`config.mk`:
```
export PLATFORM = asap7
export DESIGN_NAME = hamming_stream_encoder
export DESIGN_NICKNAME = d
export VERILOG_FILES = /design/src/rtl/hamming_pkg.sv /design/src/rtl/hamming_enc_core.sv /design/src/rtl/hamming_stream_encoder.sv
export SDC_FILE = /design/constraint.sdc
export NUM_CORES = 1
export LEC_CHECK = 0
export ABC_AREA = 1
export BUFFER_PORTS_ARGS = -buffer_cell BUFx4_ASAP7_75t_R
export CAP_MARGIN = 20
export CORE_UTILIZATION = 40
export CORNER = TC
export DETAILED_ROUTE_END_ITERATION = 8
export PLACE_DENSITY_LB_ADDON = 0.25
export SLEW_MARGIN = 20
export SYNTH_ARGS = -nofsm -noshare
export SYNTH_HDL_FRONTEND = slang
export SYNTH_SLANG_ARGS = --single-unit
```
`constraint.sdc`:
```
# times in ps, capacitances in fF
create_clock -name clk -period 698 [get_ports clk]
set_clock_uncertainty 10 [all_clocks]
set_input_delay 174.5 -clock clk [delete_from_list [all_inputs] [get_ports clk]]
set_output_delay 174.5 -clock clk [all_outputs]
set_load 2 [all_outputs]
```
`src/rtl/hamming_pkg.sv`:
```
// rtl/hamming_pkg.sv - shared Hamming(16,11) SECDED constants and types
package hamming_pkg;

    localparam int DATA_W = 11;
    localparam int CODE_W = 16;

    typedef logic [DATA_W-1:0] data_t;
    typedef logic [CODE_W-1:0] code_t;

    // Codeword positions are 1-based; bit k-1 of a code_t holds position k.
    localparam int DATA_POS [DATA_W] = '{3, 5, 6, 7, 9, 10, 11, 12, 13, 14, 15};

    localparam int P1_POS  = 1;
    localparam int P2_POS  = 2;
    localparam int P4_POS  = 4;
    localparam int P8_POS  = 8;
    localparam int P16_POS = 16;

    // Positions covered by each Hamming parity bit, as code_t bit masks.
    localparam code_t P1_COVER = 16'h5554;
    localparam code_t P2_COVER = 16'h6664;
    localparam code_t P4_COVER = 16'h7870;
    localparam code_t P8_COVER = 16'h7F00;

endpackage

```
`src/rtl/hamming_enc_core.sv`:
```
// rtl/hamming_enc_core.sv - combinational Hamming(16,11) SECDED encoder
module hamming_enc_core
    import hamming_pkg::*;
(
    input  data_t data,
    output code_t code
);

    code_t placed;
    logic  p1, p2, p4, p8;

    always_comb begin
        placed = {1'b0, data[10:4], 1'b0, data[3:1], 1'b0, data[0], 2'b00};
        p1 = ^(placed & P1_COVER);
        p2 = ^(placed & P2_COVER);
        p4 = ^(placed & P4_COVER);
        p8 = ^(placed & P8_COVER);
    end

    // Overall parity covers the data and the four Hamming parity bits.
    always_comb begin
        code = placed;
        code[P1_POS-1] = p1;
        code[P2_POS-1] = p2;
        code[P4_POS-1] = p4;
        code[P8_POS-1] = p8;
        code[P16_POS-1] = ^placed[14:0] ^ p1 ^ p2 ^ p4 ^ p8;
    end

endmodule

```
`src/rtl/hamming_stream_encoder.sv`:
```
// rtl/hamming_stream_encoder.sv - streaming SECDED encoder with injection and 2-entry FIFO
module hamming_stream_encoder
    import hamming_pkg::*;
#(
    parameter int CNT_W = 16
) (
    input  logic             clk,
    input  logic             rst_n,
    input  logic             in_valid,
    output logic             in_ready,
    input  logic [10:0]      in_data,
    input  logic [15:0]      in_inj_mask,
    output logic             out_valid,
    input  logic             out_ready,
    output logic [15:0]      out_code,
    output logic [CNT_W-1:0] out_count
);

    typedef enum logic [1:0] {
        OCC_EMPTY = 2'd0,
        OCC_ONE   = 2'd1,
        OCC_FULL  = 2'd2
    } occ_e;

    occ_e             occ_q, occ_d;
    logic             wr_ptr_q, wr_ptr_d;
    logic             rd_ptr_q, rd_ptr_d;
    code_t            mem_q [2];
    code_t            mem_d [2];
    logic [CNT_W-1:0] count_q, count_d;

    code_t enc_code;
    logic  push, pop;

    hamming_enc_core u_enc_core (
        .data (in_data),
        .code (enc_code)
    );

    // Handshake flags decode straight from the occupancy register.
    assign in_ready  = (occ_q != OCC_FULL);
    assign out_valid = (occ_q != OCC_EMPTY);
    assign out_code  = mem_q[rd_ptr_q];
    assign out_count = count_q;

    assign push = in_valid && in_ready;
    assign pop  = out_valid && out_ready;

    always_comb begin
        mem_d    = mem_q;
        wr_ptr_d = wr_ptr_q;
        rd_ptr_d = rd_ptr_q;
        count_d  = count_q;
        if (push) begin
            mem_d[wr_ptr_q] = enc_code ^ in_inj_mask;
            wr_ptr_d        = ~wr_ptr_q;
        end
        if (pop) begin
            rd_ptr_d = ~rd_ptr_q;
            count_d  = count_q + 1'b1;
        end
    end

    always_comb begin
        occ_d = occ_q;
        unique case (occ_q)
            OCC_EMPTY: if (push) occ_d = OCC_ONE;
            OCC_ONE: begin
                if (push && !pop)      occ_d = OCC_FULL;
                else if (pop && !push) occ_d = OCC_EMPTY;
            end
            OCC_FULL:  if (pop) occ_d = OCC_ONE;
            default:   occ_d = OCC_EMPTY;
        endcase
    end

    always_ff @(posedge clk or negedge rst_n) begin
        if (!rst_n) begin
            occ_q    <= OCC_EMPTY;
            wr_ptr_q <= 1'b0;
            rd_ptr_q <= 1'b0;
            mem_q[0] <= '0;
            mem_q[1] <= '0;
            count_q  <= '0;
        end else begin
            occ_q    <= occ_d;
            wr_ptr_q <= wr_ptr_d;
            rd_ptr_q <= rd_ptr_d;
            mem_q[0] <= mem_d[0];
            mem_q[1] <= mem_d[1];
            count_q  <= count_d;
        end
    end

endmodule

```
==> out/qor.yml, run 1 <==
status: "finished, final reports clean"
utilization_pct: 51.5
max_cap_violations: 0
dp_slack_ps: 255
drt_iter0_drc: 68
vdd_drop_max_mv: 2.57
htree_levels: 2
worstPathArrival_ps: 311
fin_crit_ps: 495
grt_pass1_vias: 3013
start_util_pct: 41.4
clock_latency_ps: 57
synth-seq-cells: 52
hold_path.class: "flop to flop"
slowest_stage: "DFFASRHQNx1"
finalCritPeriodShare_pct: 71.0
track_usage_pct: 6.25
synth_comb_area_leader: "simple AND/OR/NAND/NOR gates"
fmax_ghz: 2.02
port_buffers: 64
areaGrowthSynthToFinish_pct: 24.5
syn_area_per_cell_um2: 0.145
nets: 469
ant_nets: 0
crit_chain: "BUFx3 > NOR2x1 > AO21x1 > BUFx4"
postLayoutCellArea_um2: 58.3
cts_buffers: 5
cts_setup_buffers: 0
worst_pin_slew_ps: 139
crit_type: "flop to primary output"
wl_per_cell_um: 1.60
p_leak_uw: 0.0411
post_drt_via_cell_ratio: 5.86
tritoncts: "done"
clockBufferDepth: 2
drive_gt1_share_pct: 36.1
cts.sinks: 52
yosys.area_share.adder_pct: 0
placed_cell_area_um2: 57.5
first_pass_iters: 3
synth_compound_area_share_pct: 12.4
diodes: 0
required_ps: 514
synthFlopType: "DFFASRHQNx1"
powerDensity_nw_per_um2: 7950
ff2ff_setup_slack_ps: 332
netlist_instances: 323
cp-end-kind: "primary output"
ios: 65
hold_violations: 0
core_um2: 113
ys_types: 22
synthArstFlopShare_pct: 100
rsz0062_at_grt: "no"
routed_wl_um: 827
cts_resized: 0
ys_warn_count: 1
dieArea_um2: 164
clk_pin_slew_ps: 28
die_h_um: 12.8
worstPathMaxFanout: 21
rows: 39
postCtsHoldBufs: 0
max_stage_delay_ps: 110
worst_slew_margin_rel_pct: 56.7
drc: 0
cts.root.buffer_cell: "BUFx4"
layout_common_cells: "BUFx4, DFFASRHQNx1, TIEHIx1"
grt_max_degree: 53
synth_xor_area_share_pct: 19.5
dp_hpwl_um: 667
maxSlewViolCount: 0
gp_congestion: 0.536
grt_remaining_overflow: 0
num_vias: 3025
mostFrequentLayoutCell: "BUFx4"
timing.final.ws_setup_ps: 203
finalSetupTns_ps: 0
yosysSeqAreaShare_pct: 42.1
die_w_um: 12.8
grt_pass1_wl_um: 1360
start_kind: "flop"
synthSimpleGateAreaFrac_pct: 20.2
setup_viol: 0
syn-cell-area_um2: 46.8
through the flow:
stage | hold WS, ps | power [µW] | cells
2_1_floorplan | 45.7 | 350 | 374
3_3_place_gp | 47.9 | 418 | 507
3_5_place_dp | 48.0 | 422 | 509
4_1_cts | 46.8 | 468 | 516
5_1_grt | 48.5 | 482 | 516
6_report | 46.3 | 464 | 516
kinds of logic (layout without fill, tap and decap cells):
family / Yosys count / in the layout
buffers and inverters: 53 / 117
other: 1 / 52
XOR/XNOR: 57 / 57
flip-flops: 52 / 52
AND/OR/NAND/NOR: 101 / 101
AO/OA/AOI/OAI: 59 / 59
power breakdown:
part	total [µW]	internal (µW)	switching (µW)
registers	171	135	36.2
clock network	46.8	20.5	26.3
logic	246	131	114
synth_stat cells (5+ instances only):
cell type,n,area [µm²]
OAI21x1,11,1.28
NAND2x1,14,1.22
AOI21x1,10,1.17
OR3x1,11,0.962
AO21x1,36,3.15
NOR2x1,43,3.76
XOR2x2,41,6.58
XNOR2x2,16,2.57
AND2x2,13,1.14
INVx1,40,1.75
DFFASRHQNx1,52,19.7
NAND2x2,5,0.729
BUFx2,10,0.729
critical path, delay by kind of cell, from the launching register on:
family / cells / cell delay (ps)
AND/OR/NAND/NOR: 1 / 23
buffers and inverters: 2 / 87
AO/OA/AOI/OAI: 1 / 26
flip-flops: 1 / 110
metal layers:
layer / track usage, % / routed length (µm) / up-vias
M3: 12.6 / 396 / 151
M4: 1.65 / 55 / 57
M5: 2.38 / 49 / 0
M6: 0 / 0 / 0
M7: 0 / 0 / -
M1: - / - / 1181
M2: 14.0 / 326 / 1636
area by class of cell:
cell class                 instances  area [µm²]
fill                             604        54.8
multi-input combinational        217        24.4
sequential                        52        19.7
timing repair buffer              67        6.91
tap                               78        2.27
tie                               52        2.27
inverter                          43        1.92
clock buffer                       7       0.787
path summary, 6_finish.rpt:
kind / startpoint / end / depth (start not counted)
max: rd_ptr_q$_DFFE_PN0P_ / out_code[13] / 4
min: mem_q[13]$_DFFE_PN0P_ / mem_q[13]$_DFFE_PN0P_ / 1
max reg2reg: occ_q[0]$_DFFE_PN0P_ / mem_q[7]$_DFFE_PN0P_ / 7
min reg2reg: mem_q[13]$_DFFE_PN0P_ / mem_q[13]$_DFFE_PN0P_ / 1
max in group asynchronous: rst_n / mem_q[19]$_DFFE_PN0P_ / 1
min in group asynchronous: rst_n / out_count[2]$_DFFE_PN0P_ / 1
state kept, by name, indices dropped and copies added, names as in the netlist:
name / count
wr_ptr_q: 1
rd_ptr_q: 1
mem_q: 32
occ_q: 2
out_count: 16
Power figures use the tool's default switching activity.
==> inputs of run 2 (changes only) <==
clock period = 463 ps   (was 698 ps; I/O delays follow)
==> run 2 against run 1 <==
Effect of this change: cell count is 0.58% higher; sequential share of layout area is 0.15 points lower; first-iteration DRC count is 10% lower; count of clock-buffer cells in the layout stayed put; power is 52% higher; die area stayed put; critical path type unchanged; highest routed layer unchanged.
==> out/qor.yml, run 2 (synthesis gave the netlist of run 1 again) <==
status: "finished, final reports clean"
max_cap_violations: 0  # unchanged
cp-end-kind: "primary output"
largest_reg_flops: 32  # unchanged
rsz0062_at_grt: "no"
start_kind: "flop"
worstPathArrival_ps: 237  # -74 ps
hold_path.class: "flop to flop"
htree_levels: 2  # unchanged
worst_pin_slew_ps: 135  # -3.32 ps
cts_buffers: 5  # unchanged
grt_remaining_overflow: 0  # unchanged
die_w_um: 12.8  # unchanged
placedCellCount: 511  # +0.39%
post_drt_via_cell_ratio: 5.77  # -1.6%
max_stage_delay_ps: 62  # -47 ps
finalSetupTns_ps: 0  # unchanged
tritoncts: "done"
finalCritPeriodShare_pct: 78.4
clockBufferDepth: 2  # unchanged
final_cells: 519  # +0.58%
core_um2: 113  # unchanged
hold_violations: 0  # unchanged
cts_resized: 0  # unchanged
port_buffers: 64  # unchanged
nets: 471  # +0.43%
cts.root.buffer_cell: "BUFx4"
worstPathMaxFanout: 17  # -19%
wl_per_cell_um: 1.58  # -1.4%
worst_slew_margin_rel_pct: 57.7  # +1.0 points
setup_viol: 0  # unchanged
cts.sinks: 52  # unchanged
first_pass_iters: 4  # +1
grt_max_degree: 53  # unchanged
drt_iter0_drc: 61  # -10%
slowest_stage: "DFFASRHQNx1"
p_sw_share_pct: 37.8  # -0.27 points
track_usage_pct: 6.24  # -0.019 points
ant_nets: 0  # unchanged
fmax_ghz: 2.76
dieArea_um2: 164  # unchanged
drc: 0  # unchanged
num-fill-cells: 620  # +2.6%
layout_common_cells: "BUFx4, DFFASRHQNx1, TIEHIx1"
power_frac_clock_pct: 10.8  # +0.7 points
ios: 65  # unchanged
routed_wl_um: 820  # -0.85%
areaGrowthSynthToFinish_pct: 25.1
dp_hpwl_um: 669  # +0.38%
required_ps: 337  # -176 ps
drive_gt1_share_pct: 36.5  # +0.43 points
die_h_um: 12.8  # unchanged
crit_family: "buffers and inverters"
diodes: 0  # unchanged
grt_pass1_wl_um: 1350  # -0.81%
mostFrequentLayoutCell: "BUFx4"
crit_chain: "BUFx3 > NOR2x1 > AO21x1 > BUFx4"
num_vias: 2993  # -1.1%
gp_congestion: 0.524  # -2.3%
clk_pin_slew_ps: 29  # +2 ps
p_leak_uw: 0.0414  # +0.59%
start_util_pct: 41.4  # unchanged
p_int_uw: 438  # +53%
switching_power_uw: 267  # +51%
maxSlewViolCount: 0  # unchanged
crit_type: "flop to primary output"
clock_latency_ps: 59  # about the same
vdd_drop_max_mv: 4.37  # +70%
worst-path-buf-inv: 2  # unchanged
cts_setup_buffers: 0  # unchanged
power_frac_seq_pct: 35.0  # -1.9 points
rows: 39  # unchanged
postCtsHoldBufs: 0  # unchanged
largest_register: "mem_q"
p_comb_share_pct: 54.2  # +1.2 points
fin_crit_ps: 363
powerDensity_nw_per_um2: 12000  # +51%
grt_pass1_vias: 2906  # -3.6%
run 2: final cells by class:
cell class | count | area (µm²) | share of cell area [%]
flip-flops and latches | 52 | 19.7 | 33.6
multi-input cells | 217 | 24.4 | 41.7
inverters | 43 | 1.92 | 3.29
tie cells | 52 | 2.27 | 3.88
clock buffers | 7 | 0.860 | 1.47
well taps | 78 | 2.27 | 3.88
repair buffers | 69 | 7.03 | 12.0
clock inverters | 1 | 0.0729 | 0.124
run 2: path summary, 6_finish.rpt:
kind                                        from                     to  slack (ps)  cells after the start
min                        mem_q[14]$_DFFE_PN0P_  mem_q[14]$_DFFE_PN0P_          46                      1
max in group asynchronous                  rst_n  mem_q[29]$_DFFE_PN0P_         344                      1
min reg2reg                mem_q[14]$_DFFE_PN0P_  mem_q[14]$_DFFE_PN0P_          46                      1
max reg2reg                 occ_q[0]$_DFFE_PN0P_   mem_q[3]$_DFFE_PN0P_         122                      7
min in group asynchronous                  rst_n   occ_q[0]$_DFFE_PN0P_          65                      1
max                         rd_ptr_q$_DFFE_PN0P_           out_code[14]         100                      4
run 2: through the flow:
step                total power (µW)  instance area, µm²  utilization (%)  hold WS [ps]  setup WS [ps]
finish                           705                58.6             51.8          45.6            100
global route                     734                58.6             51.8          47.1           90.7
CTS                              713                58.6             51.8          45.9           98.3
detailed placement               638                57.6             50.9          47.3            101
global placement                 635                57.6             50.9          47.5            104
floorplan                        527                49.1                -          45.7            144
run 2: worst register-to-register path, stage delays in order (launching register included):
cell,delay [ps]
DFFASRHQNx1,86
NAND2x1,34
AND2x2,29
INVx1,38
NOR2x2,53
INVx1,33
AND2x2,30
AOI21x1,12
run 2: power by group through the flow:
stage               registers, µW  logic [µW]  clock network [µW]
detailed placement            251         386                   0
global route                  250         403                80.7
finish                        247         382                76.0
global placement              251         384                   0
floorplan                     247         280                   0
CTS                           247         388                77.9
run 2: layer usage:
| layer | wire, µm | track usage (%) | vias up |
|---|---|---|---|
| M5 | 39 | 2.08 | 0 |
| M4 | 55 | 1.82 | 56 |
| M7 | 0 | 0 | - |
| M6 | 0 | 0 | 0 |
| M2 | 310 | 13.8 | 1606 |
| M3 | 413 | 12.8 | 145 |
| M1 | - | - | 1186 |
